`config.mk`:
```
export PLATFORM = ihp-sg13g2
export DESIGN_NAME = l1i_axi_read_master_flat
export DESIGN_NICKNAME = d
export VERILOG_FILES = /design/src/rtl/l1i_axi_read_master_pkg.sv /design/src/rtl/l1i_axi_read_master_if.sv /design/src/rtl/axi_beat_counter.sv /design/src/rtl/l1i_axi_read_master.sv /design/src/flat_wrapper.sv
export SDC_FILE = /design/constraint.sdc
export NUM_CORES = 1
export LEC_CHECK = 0
export ABC_AREA = 1
export ABC_CLOCK_PERIOD_IN_PS = 900
export BUFFER_PORTS_ARGS = -buffer_cell sg13g2_buf_2
export CORE_ASPECT_RATIO = 1.25
export CORE_UTILIZATION = 43
export DETAILED_ROUTE_END_ITERATION = 8
export PLACE_DENSITY = 0.76
export SETUP_SLACK_MARGIN = 0.2
export SLEW_MARGIN = 15
export SYNTH_ARGS = -nofsm -noshare
export SYNTH_HDL_FRONTEND = slang
export SYNTH_HIERARCHICAL = 1
export SYNTH_SLANG_ARGS = --single-unit
export TNS_END_PERCENT = 30
```
`constraint.sdc`:
```
create_clock -name clk -period 0.9 [get_ports clk]
set_input_delay 0.045 -clock clk [delete_from_list [all_inputs] [get_ports clk]]
set_output_delay 0.045 -clock clk [all_outputs]
set_load 0.02 [all_outputs]
```
`src/rtl/l1i_axi_read_master_pkg.sv`:
```
// Shared AXI constants and the refill FSM state type for the L1I read master.
// The data-side read master also imports this package.
package l1i_axi_read_master_pkg;

    localparam logic [1:0] AXI_BURST_INCR  = 2'b01;
    localparam logic [2:0] AXI_SIZE_WORD   = 3'b010;
    localparam logic [1:0] AXI_RESP_OKAY   = 2'b00;
    localparam logic [1:0] AXI_RESP_EXOKAY = 2'b01;
    localparam logic [1:0] AXI_RESP_SLVERR = 2'b10;
    localparam logic [1:0] AXI_RESP_DECERR = 2'b11;

    typedef enum logic [1:0] {
        ST_IDLE = 2'd0,
        ST_AR   = 2'd1,
        ST_R    = 2'd2,
        ST_DONE = 2'd3
    } l1i_state_e;

    // EXOKAY is unexpected for a non-exclusive read, so it counts as an error too.
    function automatic logic axi_resp_is_err(input logic [1:0] resp);
        return (resp == AXI_RESP_SLVERR) || (resp == AXI_RESP_DECERR) ||
               (resp == AXI_RESP_EXOKAY);
    endfunction

endpackage

```
`src/rtl/l1i_axi_read_master_if.sv`:
```
// Cache-side request/beat signals plus the AXI4 AR/R channels of the L1I read master.
// Handshakes: a transfer happens on a rising clk edge where VALID and READY are both high;
// VALID never waits on READY, and payload is held stable while VALID is high and READY low.
interface l1i_axi_read_master_if #(
    parameter int ADDR_W     = 32,
    parameter int DATA_W     = 32,
    parameter int ID_W       = 4,
    parameter int LINE_BEATS = 4
);
    localparam int IDX_W = $clog2(LINE_BEATS);

    logic              I_req;
    logic [ADDR_W-1:0] I_addr;
    logic              I_line;
    logic [DATA_W-1:0] I_out;
    logic              I_beat_valid;
    logic [IDX_W-1:0]  I_beat_idx;
    logic              I_wait;
    logic              I_err;

    logic [ID_W-1:0]   ARID;
    logic [ADDR_W-1:0] ARADDR;
    logic [3:0]        ARLEN;
    logic [2:0]        ARSIZE;
    logic [1:0]        ARBURST;
    logic              ARVALID;
    logic              ARREADY;

    logic [ID_W-1:0]   RID;
    logic [DATA_W-1:0] RDATA;
    logic [1:0]        RRESP;
    logic              RLAST;
    logic              RVALID;
    logic              RREADY;

    modport master (
        input  I_req, I_addr, I_line,
        output I_out, I_beat_valid, I_beat_idx, I_wait, I_err,
        output ARID, ARADDR, ARLEN, ARSIZE, ARBURST, ARVALID,
        input  ARREADY,
        input  RID, RDATA, RRESP, RLAST, RVALID,
        output RREADY
    );

    modport slave (
        output I_req, I_addr, I_line,
        input  I_out, I_beat_valid, I_beat_idx, I_wait, I_err,
        input  ARID, ARADDR, ARLEN, ARSIZE, ARBURST, ARVALID,
        output ARREADY,
        output RID, RDATA, RRESP, RLAST, RVALID,
        input  RREADY
    );

endinterface

```
`src/rtl/axi_beat_counter.sv`:
```
// Up-counter for AXI burst beats: clear, load, enable, wrap after MAX and a terminal compare.
module axi_beat_counter #(
    parameter int W   = 4,
    parameter int MAX = 15
) (
    input  logic         clk,
    input  logic         rst_n,
    input  logic         clr,
    input  logic         load,
    input  logic [W-1:0] load_val,
    input  logic         en,
    input  logic [W-1:0] term,
    output logic [W-1:0] cnt,
    output logic         at_term
);

    logic [W-1:0] cnt_q;
    logic [W-1:0] cnt_d;

    always_comb begin
        cnt_d = cnt_q;
        if (clr) begin
            cnt_d = '0;
        end else if (load) begin
            cnt_d = load_val;
        end else if (en) begin
            cnt_d = (cnt_q == W'(MAX)) ? '0 : cnt_q + W'(1);
        end
    end

    always_ff @(posedge clk or negedge rst_n) begin
        if (!rst_n) begin
            cnt_q <= '0;
        end else begin
            cnt_q <= cnt_d;
        end
    end

    assign cnt     = cnt_q;
    assign at_term = (cnt_q == term);

endmodule

```
`src/rtl/l1i_axi_read_master.sv`:
```
// Turns one L1I miss/refill request into a single AXI4 read burst and streams the
// returned words back to the cache, flagging bad responses and RLAST framing errors.
module l1i_axi_read_master
    import l1i_axi_read_master_pkg::*;
#(
    parameter int ADDR_W     = 32,
    parameter int DATA_W     = 32,
    parameter int ID_W       = 4,
    parameter int MASTER_ID  = 0,
    parameter int LINE_BEATS = 4
) (
    input  logic                         clk,
    input  logic                         rstn,
    l1i_axi_read_master_if.master        bus,
    output l1i_state_e                   dbg_state
);

    localparam int IDX_W = $clog2(LINE_BEATS);
    localparam int OFF_W = $clog2(LINE_BEATS * 4);
    localparam logic [ADDR_W-1:0] LINE_MASK = {ADDR_W{1'b1}} << OFF_W;
    localparam logic [ADDR_W-1:0] WORD_MASK = {ADDR_W{1'b1}} << 2;
    localparam logic [3:0]        LEN_LINE  = 4'(LINE_BEATS - 1);

    l1i_state_e        state_q, state_d;
    logic [ADDR_W-1:0] addr_q, addr_d;
    logic [3:0]        len_q, len_d;
    logic              err_q, err_d;
    logic [DATA_W-1:0] out_q, out_d;
    logic              bv_q, bv_d;
    logic [IDX_W-1:0]  idx_q, idx_d;

    logic              cnt_clr;
    logic              cnt_en;
    logic [3:0]        cnt;
    logic              cnt_at_term;

    axi_beat_counter #(
        .W   (4),
        .MAX (LINE_BEATS - 1)
    ) u_beat_cnt (
        .clk      (clk),
        .rst_n    (rstn),
        .clr      (cnt_clr),
        .load     (1'b0),
        .load_val (4'd0),
        .en       (cnt_en),
        .term     (len_q),
        .cnt      (cnt),
        .at_term  (cnt_at_term)
    );

    always_comb begin
        state_d = state_q;
        addr_d  = addr_q;
        len_d   = len_q;
        err_d   = err_q;
        out_d   = out_q;
        bv_d    = 1'b0;
        idx_d   = idx_q;
        cnt_clr = 1'b0;
        cnt_en  = 1'b0;
        case (state_q)
            ST_IDLE: begin
                if (bus.I_req) begin
                    addr_d  = bus.I_line ? (bus.I_addr & LINE_MASK) : (bus.I_addr & WORD_MASK);
                    len_d   = bus.I_line ? LEN_LINE : 4'd0;
                    err_d   = 1'b0;
                    cnt_clr = 1'b1;
                    state_d = ST_AR;
                end
            end
            ST_AR: begin
                if (bus.ARREADY) begin
                    state_d = ST_R;
                end
            end
            ST_R: begin
                if (bus.RVALID) begin
                    out_d  = bus.RDATA;
                    bv_d   = 1'b1;
                    idx_d  = cnt[IDX_W-1:0];
                    cnt_en = 1'b1;
                    if (axi_resp_is_err(bus.RRESP) || (bus.RID != ID_W'(MASTER_ID))) begin
                        err_d = 1'b1;
                    end
                    // Burst ends on whichever comes first: expected count or RLAST;
                    // a mismatch between the two is a framing error.
                    if (cnt_at_term) begin
                        if (!bus.RLAST) begin
                            err_d = 1'b1;
                        end
                        state_d = ST_DONE;
                    end else if (bus.RLAST) begin
                        err_d   = 1'b1;
                        state_d = ST_DONE;
                    end
                end
            end
            ST_DONE: begin
                state_d = ST_IDLE;
            end
            default: begin
                state_d = ST_IDLE;
            end
        endcase
    end

    always_ff @(posedge clk or negedge rstn) begin
        if (!rstn) begin
            state_q <= ST_IDLE;
            addr_q  <= '0;
            len_q   <= '0;
            err_q   <= 1'b0;
            out_q   <= '0;
            bv_q    <= 1'b0;
            idx_q   <= '0;
        end else begin
            state_q <= state_d;
            addr_q  <= addr_d;
            len_q   <= len_d;
            err_q   <= err_d;
            out_q   <= out_d;
            bv_q    <= bv_d;
            idx_q   <= idx_d;
        end
    end

    assign bus.ARID         = ID_W'(MASTER_ID);
    assign bus.ARADDR       = addr_q;
    assign bus.ARLEN        = len_q;
    assign bus.ARSIZE       = AXI_SIZE_WORD;
    assign bus.ARBURST      = AXI_BURST_INCR;
    assign bus.ARVALID      = (state_q == ST_AR);
    assign bus.RREADY       = (state_q == ST_R);

    assign bus.I_out        = out_q;
    assign bus.I_beat_valid = bv_q;
    assign bus.I_beat_idx   = idx_q;
    assign bus.I_err        = err_q;
    // Rises combinationally on the accepting cycle; held low while in reset.
    assign bus.I_wait       = rstn & ((state_q != ST_IDLE) | bus.I_req);

    assign dbg_state        = state_q;

endmodule

```
`src/flat_wrapper.sv`:
```
// flat-port wrapper written by rule: the top's interface ports become plain ports
module l1i_axi_read_master_flat import l1i_axi_read_master_pkg::*;
#(
    parameter int ADDR_W     = 32,
    parameter int DATA_W     = 32,
    parameter int ID_W       = 4,
    parameter int MASTER_ID  = 0,
    parameter int LINE_BEATS = 4
)
  (clk, rstn, dbg_state, bus_I_req, bus_I_addr, bus_I_line, bus_I_out, bus_I_beat_valid, bus_I_beat_idx, bus_I_wait, bus_I_err, bus_ARID, bus_ARADDR, bus_ARLEN, bus_ARSIZE, bus_ARBURST, bus_ARVALID, bus_ARREADY, bus_RID, bus_RDATA, bus_RRESP, bus_RLAST, bus_RVALID, bus_RREADY);
  l1i_axi_read_master_if #(.ADDR_W(ADDR_W), .DATA_W(DATA_W), .ID_W(ID_W), .LINE_BEATS(LINE_BEATS)) bus_i ();
  input  logic clk;
  input  logic rstn;
  output l1i_state_e dbg_state;
  input wire logic [$bits(bus_i.I_req)-1:0] bus_I_req;
  input wire logic [$bits(bus_i.I_addr)-1:0] bus_I_addr;
  input wire logic [$bits(bus_i.I_line)-1:0] bus_I_line;
  output wire logic [$bits(bus_i.I_out)-1:0] bus_I_out;
  output wire logic [$bits(bus_i.I_beat_valid)-1:0] bus_I_beat_valid;
  output wire logic [$bits(bus_i.I_beat_idx)-1:0] bus_I_beat_idx;
  output wire logic [$bits(bus_i.I_wait)-1:0] bus_I_wait;
  output wire logic [$bits(bus_i.I_err)-1:0] bus_I_err;
  output wire logic [$bits(bus_i.ARID)-1:0] bus_ARID;
  output wire logic [$bits(bus_i.ARADDR)-1:0] bus_ARADDR;
  output wire logic [$bits(bus_i.ARLEN)-1:0] bus_ARLEN;
  output wire logic [$bits(bus_i.ARSIZE)-1:0] bus_ARSIZE;
  output wire logic [$bits(bus_i.ARBURST)-1:0] bus_ARBURST;
  output wire logic [$bits(bus_i.ARVALID)-1:0] bus_ARVALID;
  input wire logic [$bits(bus_i.ARREADY)-1:0] bus_ARREADY;
  input wire logic [$bits(bus_i.RID)-1:0] bus_RID;
  input wire logic [$bits(bus_i.RDATA)-1:0] bus_RDATA;
  input wire logic [$bits(bus_i.RRESP)-1:0] bus_RRESP;
  input wire logic [$bits(bus_i.RLAST)-1:0] bus_RLAST;
  input wire logic [$bits(bus_i.RVALID)-1:0] bus_RVALID;
  output wire logic [$bits(bus_i.RREADY)-1:0] bus_RREADY;
  assign bus_i.I_req = bus_I_req;
  assign bus_i.I_addr = bus_I_addr;
  assign bus_i.I_line = bus_I_line;
  assign bus_I_out = bus_i.I_out;
  assign bus_I_beat_valid = bus_i.I_beat_valid;
  assign bus_I_beat_idx = bus_i.I_beat_idx;
  assign bus_I_wait = bus_i.I_wait;
  assign bus_I_err = bus_i.I_err;
  assign bus_ARID = bus_i.ARID;
  assign bus_ARADDR = bus_i.ARADDR;
  assign bus_ARLEN = bus_i.ARLEN;
  assign bus_ARSIZE = bus_i.ARSIZE;
  assign bus_ARBURST = bus_i.ARBURST;
  assign bus_ARVALID = bus_i.ARVALID;
  assign bus_i.ARREADY = bus_ARREADY;
  assign bus_i.RID = bus_RID;
  assign bus_i.RDATA = bus_RDATA;
  assign bus_i.RRESP = bus_RRESP;
  assign bus_i.RLAST = bus_RLAST;
  assign bus_i.RVALID = bus_RVALID;
  assign bus_RREADY = bus_i.RREADY;
  l1i_axi_read_master #(.ADDR_W(ADDR_W), .DATA_W(DATA_W), .ID_W(ID_W), .MASTER_ID(MASTER_ID), .LINE_BEATS(LINE_BEATS)) u_core (.clk(clk), .rstn(rstn), .bus(bus_i), .dbg_state(dbg_state));
endmodule
```
`ihp-sg13g2_excerpts/config.mk`:
```
# Some lines of ihp-sg13g2/config.mk
# A value set with ?= is a default, which the design's own settings replace.
export DONT_USE_CELLS += \
sg13g2_lgcp_1 \
sg13g2_sighold \
sg13g2_slgcp_1 \
sg13g2_dfrbp_2
export CORE_MARGIN ?= 17.5
export PLACE_DENSITY ?= 0.65
export MIN_ROUTING_LAYER    ?= Metal2
export MAX_ROUTING_LAYER    ?= Metal5
```
`ihp-sg13g2_excerpts/tech.lef`:
```
# Some lines of ihp-sg13g2/lef/sg13g2_tech.lef
LAYER Metal2
  TYPE ROUTING ;
  DIRECTION VERTICAL ;
  PITCH 0.48 ;
  WIDTH 0.20 ;
END Metal2
LAYER Metal3
  TYPE ROUTING ;
  DIRECTION HORIZONTAL ;
  PITCH 0.42 ;
  WIDTH 0.20 ;
END Metal3
LAYER Metal4
  TYPE ROUTING ;
  DIRECTION VERTICAL ;
  PITCH 0.48 ;
  WIDTH 0.20 ;
END Metal4
LAYER Metal5
  TYPE ROUTING ;
  DIRECTION HORIZONTAL ;
  PITCH 0.42 ;
  WIDTH 0.20 ;
END Metal5
# Some lines of ihp-sg13g2/lef/sg13g2_stdcell.lef
SITE CoreSite
  CLASS CORE ;
  SIZE 0.48 BY 3.78 ;
END CoreSite
```
`ihp-sg13g2_excerpts/setRC.tcl`:
```
# Some lines of ihp-sg13g2/setRC.tcl
# Resistance in kohm and capacitance in pF, per um of wire. Final timing uses extracted values instead.
set_layer_rc -layer Metal2 -resistance 2.53519E-03 -capacitance 1.69121E-04
set_layer_rc -layer Metal3 -resistance 1.54329E-03 -capacitance 1.82832E-04
set_layer_rc -layer Metal4 -resistance 6.31424E-04 -capacitance 1.66454E-04
set_layer_rc -layer Metal5 -resistance 6.84051E-04 -capacitance 8.57431E-05
set_wire_rc -signal -resistance 2.07259E-03 -capacitance 1.73072E-04
set_wire_rc -clock -resistance 2.48603E-03 -capacitance 1.44812E-04
```
`ihp-sg13g2_excerpts/cells.lib`:
```
/* Parts of the Liberty data used for synthesis and timing (excerpt, values as in the source).
   Cells: for some kinds of gate, the type with the most instances after synthesis. Some cells of
   the worst setup path after synthesis are included. Delay tables are given for some arcs of that
   path. Everything else is left out. */
/* ihp-sg13g2/lib/sg13g2_stdcell_typ_1p20V_25C.lib */
library (sg13g2_stdcell_typ_1p20V_25C) {
  delay_model : table_lookup;
  capacitive_load_unit (1,pf);
  leakage_power_unit : "1pW";
  time_unit : "1ns";
  voltage_unit : "1V";
  nom_temperature : 25;
  nom_voltage : 1.2;
  operating_conditions (sg13g2_stdcell_typ_1p20V_25C) {
    process : 1;
    temperature : 25;
    voltage : 1.2;
  }
  lu_table_template (TIMING_DELAY_7x7ds1) {
    variable_1 : input_net_transition;
    variable_2 : total_output_net_capacitance;
  }
  cell (sg13g2_dfrbpq_1) {
    area : 48.9888;
    cell_leakage_power : 510.516;
    pin (Q) {
      direction : "output";
      function : "IQ";
      max_capacitance : 0.3;
    }
    pin (CLK) {
      direction : "input";
      capacitance : 0.00276968;
    }
    pin (D) {
      direction : "input";
      capacitance : 0.00141962;
    }
    pin (RESET_B) {
      direction : "input";
      capacitance : 0.00508666;
    }
    ff (IQ,IQN) {
      clear : "RESET_B'";
      clocked_on : "CLK";
      next_state : "D";
    }
  }
  cell (sg13g2_inv_1) {
    area : 5.4432;
    cell_leakage_power : 63.0032;
    pin (Y) {
      direction : "output";
      function : "!(A)";
      max_capacitance : 0.3;
      timing () {
        related_pin : "A";
        timing_sense : negative_unate;
        timing_type : combinational;
        cell_rise (TIMING_DELAY_7x7ds1) {
          index_1 ("0.0186, 0.0966, 0.174, 0.3294, 0.6408, 1.263, 2.5074");
          index_2 ("0.001, 0.0234, 0.039, 0.0648, 0.108, 0.18, 0.3");
          values ( \
            "0.0205647, 0.0848969, 0.128137, 0.199515, 0.318905, 0.518173, 0.849492", \
            "0.0398334, 0.127379, 0.172342, 0.243951, 0.363448, 0.563548, 0.894211", \
            "0.0494593, 0.16103, 0.211237, 0.285953, 0.405855, 0.604919, 0.93662", \
            "0.06145, 0.213087, 0.276414, 0.363301, 0.491278, 0.693125, 1.02497", \
            "0.0755205, 0.288689, 0.374069, 0.487653, 0.64212, 0.86334, 1.20383", \
            "0.0904964, 0.386189, 0.508826, 0.663145, 0.869187, 1.1435, 1.52963", \
            "0.103076, 0.507299, 0.680755, 0.904929, 1.19043, 1.56201, 2.05537" \
          );
        }
      }
    }
    pin (A) {
      direction : "input";
      capacitance : 0.00286745;
    }
  }
  cell (sg13g2_nand2_1) {
    area : 7.2576;
    cell_leakage_power : 81.2456;
    pin (Y) {
      direction : "output";
      function : "!(A*B)";
      max_capacitance : 0.3;
    }
    pin (A) {
      direction : "input";
      capacitance : 0.00288593;
    }
    pin (B) {
      direction : "input";
      capacitance : 0.00297812;
    }
  }
  cell (sg13g2_nand2b_2) {
    area : 14.5152;
    pin (Y) {
      direction : "output";
      function : "!(!A_N*B)";
      max_capacitance : 0.6;
      timing () {
        related_pin : "B";
        timing_sense : negative_unate;
        timing_type : combinational;
        cell_fall (TIMING_DELAY_7x7ds1) {
          index_1 ("0.0186, 0.0966, 0.174, 0.3294, 0.6408, 1.263, 2.5074");
          index_2 ("0.001, 0.0468, 0.078, 0.1296, 0.216, 0.36, 0.6");
          values ( \
            "0.0274965, 0.129096, 0.195818, 0.305778, 0.489816, 0.795967, 1.30659", \
            "0.0485484, 0.170376, 0.237851, 0.348011, 0.532262, 0.838785, 1.34963", \
            "0.0602434, 0.206255, 0.277839, 0.389677, 0.573805, 0.880281, 1.39175", \
            "0.0761152, 0.262702, 0.346226, 0.467526, 0.655995, 0.963397, 1.47363", \
            "0.099079, 0.347005, 0.453088, 0.598841, 0.810331, 1.13004, 1.64208", \
            "0.131598, 0.468002, 0.607383, 0.796731, 1.05601, 1.42521, 1.97253", \
            "0.178514, 0.631787, 0.824381, 1.07649, 1.41881, 1.88333, 2.53376" \
          );
        }
      }
    }
    pin (A_N) {
      direction : "input";
      capacitance : 0.00219968;
    }
    pin (B) {
      direction : "input";
      capacitance : 0.00561566;
    }
  }
  cell (sg13g2_o21ai_1) {
    area : 9.072;
    cell_leakage_power : 126.64;
    pin (Y) {
      direction : "output";
      function : "!((A1+A2)*B1)";
      max_capacitance : 0.3;
    }
    pin (A1) {
      direction : "input";
      capacitance : 0.00337155;
    }
    pin (A2) {
      direction : "input";
      capacitance : 0.0033406;
    }
    pin (B1) {
      direction : "input";
      capacitance : 0.00320963;
    }
  }
}
```
* Cells and area after synthesis, for the excerpt's cell types
Instances and area:
- dfrbpq_1 | count 73, area 3576.2 um^2
- nand2_1 | count 55, area 399.2 um^2
- inv_1 | count 47, area 255.8 um^2
- o21ai_1 | count 39, area 353.8 um^2
- nand2b_2 | count 2, area 29.0 um^2
- types not in the excerpt (22) | count 91, area 1126.7 um^2
- all cells | count 307, area 5740.8 um^2

* Worst setup path after synthesis, arc by arc
OpenSTA, ideal clock, no wires.
Launch: path kind reg2reg, clock arrival at the launching flip-flop 0.0000 ns
Arcs:
- dfrbpq_1 | arc CLK to Q, edges rise to rise, input transition 0.0000 ns, fanout 5, load capacitance 0.0317 pF, arc delay 0.2355 ns
- nor2b_2 | arc B_N to Y, edges rise to rise, input transition 0.1364 ns, fanout 3, load capacitance 0.0259 pF, arc delay 0.2035 ns
- nand2_1 | arc A to Y, edges rise to fall, input transition 0.1321 ns, fanout 1, load capacitance 0.0036 pF, arc delay 0.0728 ns
- buf_4 | arc A to X, edges fall to fall, input transition 0.0530 ns, fanout 7, load capacitance 0.0241 pF, arc delay 0.0951 ns
- inv_1 | arc A to Y, edges fall to rise, input transition 0.0342 ns, fanout 3, load capacitance 0.0067 pF, arc delay 0.0421 ns
- nand2b_2 | arc A_N to Y, edges rise to rise, input transition 0.0382 ns, fanout 2, load capacitance 0.0115 pF, arc delay 0.0934 ns
- nand2b_2 | arc B to Y, edges rise to fall, input transition 0.0416 ns, fanout 4, load capacitance 0.0111 pF, arc delay 0.0574 ns
- a21oi_1 | arc B1 to Y, edges fall to rise, input transition 0.0493 ns, fanout 1, load capacitance 0.0031 pF, arc delay 0.0568 ns
- nand2_1 | arc B to Y, edges rise to fall, input transition 0.0577 ns, fanout 1, load capacitance 0.0028 pF, arc delay 0.0556 ns
- nand2_1 | arc A to Y, edges fall to rise, input transition 0.0330 ns, fanout 1, load capacitance 0.0014 pF, arc delay 0.0278 ns
End of the path: arrival 0.9401 ns, required time 0.7832 ns, slack -0.1569 ns

==> out/results.ini <==
[outcome]
run_status = complete, but fails checks
violations = max-fanout violations, negative setup slack

[sta]
relSlewSlack_pct = 90.7
worst_pin_slew_ps = 234
fin_skew_ps = 3.73
fin_crit_ps = 966
slew_violations = 0
hold_violations = 0
fmax_mhz = 1030
fin_crit_sh_pct = 107
setup_ws_ps = -66.5
finalSetupViolations = 13
rsz0062_at_grt = true
drv_fanout = 1

[grt]
track_usage_pct = 9.21
grt_pass1_vias = 2966
grt_max_degree = 17
grt_pass1_wl_mm = 22.5
overflow = 0
grt_antenna_before_repair = 0

[synthesis]
synth_flop_cell = dfrbpq_1
avgSynthCellArea_um2 = 18.7
synth.area.top_cells = dfrbpq_1, mux2_1, nand2_1, o21ai_1, inv_1
synth.distinct_cells = 27
ys.warnings.count = 5
synth_top_area_share_pct = 62.3
mappedNetlistArea_um2 = 5740
ys_seq_area_share_pct = 62.3
yosysMostFrequentCell = dfrbpq_1
ys_ff_latch = 73
syn_inst = 307
yosysTopAreaCell = dfrbpq_1
synth_commonest_cells = dfrbpq_1, nand2_1, inv_1, o21ai_1, mux2_1

[critical_path]
reg2reg_from = u_core/dbg_state[1]$_DFFE_PN0P_
crit_start = u_core/dbg_state[1]$_DFFE_PN0P_
critPathMaxFanout = 4
critPathArrivalTime_ps = 1160
critPathRequiredTime_ps = 1090
startpoint_type = register
cp-end-kind = register
path_class = register to register

[drt]
dr.pass1.iters = 4
post-route-drc-count = 0
wl_metal2_mm = 11.1
metal3_length_mm = 5.69
ant_nets = 0
wire_per_inst_um = 28.6
drt_iter0_drc = 205
via_per_inst = 5.25
detailroute.via_count = 3198
totalWireLength_mm = 17.4
route.metal4.wl_um = 653

[floorplan]
start_util_pct = 44.8
fp.dieH_um = 164
die_area_um2 = 22700
taps = 0
core_region_area_um2 = 12800
io_pins = 163
row_count = 33
fp.dieW_um = 138

[cts]
cts.clk_slew.worst_paths_ps = 30
h-tree-depth = 4
cts_made_buffers = 17
clockBufferDepth = 2
clkLatencyLatePin_ps = 330
clock_sinks = 73
root_buffer = buf_4
cts_tree = done

[power_and_ir_drop]
ir_drop_v = 0.0223
power_density_nw_per_um2 = 1610
p_leak_nw = 296

[cells_and_area]
drive_above_1_share_pct = 42.2
antenna_cells = 0
stdcell_area_um2 = 10200
layout.cells.non_filler = 609
area_growth_pct = 77.7
final_nets = 673

[run]
drv_cap = 0

[placement]
gp_routability_congestion = 0.578
dpl_cell_area_um2 = 7430
hpwlAfterDp_mm = 10.4
place_inst = 498
port_buffers = 147

[hold_path]
worstHoldStart = bus_RID[3]
worstHoldPathType = input port to register

==> cell families after synthesis <==
group	share of synthesized area [%]
buf+inv	9.04
simple gates	11.5
other cells	0.253
flops	62.3
xor+xnor	1.26
compound gates	6.80
mux	8.85
==> placed cells by master, fill, tap and decap left out <==
master / n
nor4_2: 1
xnor2_1: 1
nor2_2: 3
buf_1: 36
nand3b_1: 1
o21ai_1: 39
nand4_1: 1
inv_4: 2
a21oi_1: 2
nand3_1: 6
nor2b_2: 1
nand2_1: 53
buf_16: 4
mux2_1: 28
nand2b_1: 2
tiehi: 2
nand2_2: 3
nor2_1: 8
nor2b_1: 1
dlygate4sd3_1: 66
tielo: 23
inv_1: 53
buf_2: 109
xor2_1: 4
buf_4: 7
dfrbpq_2: 48
nand2b_2: 2
dfrbpq_1: 25
buf_8: 75
nor3_1: 1
a21oi_2: 2
==> final cells by class <==
class / instances / area (um^2)
tie: 25 / 181
inverter: 48 / 272
sequential: 73 / 3660
clock inverter: 7 / 38.1
fill: 428 / 2610
multi-input combinational: 159 / 1670
timing repair buffer: 272 / 3930
clock buffer: 25 / 450
==> per-stage QoR <==
stage               utilization, %  worst slack [ps]  total power [W]  TNS [ps]  hold WS, ps
floorplan                        -              -102          0.00935      -533          142
global placement              58.0              2.51           0.0110         0          219
detailed placement            58.0             -53.3           0.0112      -501          224
CTS                           71.3            0.0842           0.0139         0         16.4
global route                  79.6              -119           0.0170     -2490         22.3
finish                        79.6             -66.5           0.0164      -187         42.5
==> flip-flops by register name, indices dropped and copies added, names as in the netlist <==
| signal | cells |
|---|---|
| u_core/bus.I_beat_valid | 1 |
| u_core/bus.I_err | 1 |
| u_core/bus.ARADDR | 30 |
| u_core/bus.I_beat_idx | 2 |
| u_core/u_beat_cnt/cnt | 4 |
| u_core/bus.ARLEN | 1 |
| u_core/bus.I_out | 32 |
| u_core/dbg_state | 2 |
==> timing repair <==
| item | in CTS | in global routing |
|---|---|---|
| gates resized for setup | 16 | 116 |
| setup endpoints to repair | 79 | 141 |
| gates cloned | 0 | 0 |
| hold buffers | 66 | 0 |
| hold endpoints to repair | 67 | 0 |
| pin swaps | 3 | 5 |
| setup buffers | 7 | 6 |
==> where the power goes <==
group          switching (W)  internal (W)
combinational        0.00262       0.00386
clock               0.000948       0.00146
sequential          0.000818       0.00666
total                0.00439        0.0120
==> per-layer routing <==
| layer | vias to the layer above | part of all wire [%] | global-route usage [%] |
|---|---|---|---|
| Metal5 | - | 0 | 0 |
| Metal4 | 0 | 3.8 | 0.632 |
| Metal3 | 97 | 33 | 11.1 |
| Metal2 | 1518 | 64 | 27.5 |
| Metal1 | 1583 | - | - |
==> worst paths after layout <==
path	depth (start not counted)	end	slack [ps]
setup / recovery	7	u_core/dbg_state[0]$_DFFE_PN0P_	-70
min in group asynchronous	2	u_core/bus.ARADDR[29]$_DFFE_PN0P_	60
max in group asynchronous	3	u_core/bus.ARADDR[27]$_DFFE_PN0P_	540
hold reg to reg	2	u_core/bus.I_out[16]$_DFFE_PN0P_	290
setup reg to reg	7	u_core/dbg_state[0]$_DFFE_PN0P_	-70
hold / removal	7	u_core/bus.I_err$_DFFE_PN0P_	40
==> worst max-delay path: stages, from the launching register on <==
cell	delay, ps
dfrbpq_2	190
nor2b_2	130
nand2_2	110
buf_1	90
buf_1	60
buf_1	60
buf_1	70
o21ai_1	100
Power figures use the tool's default switching activity.
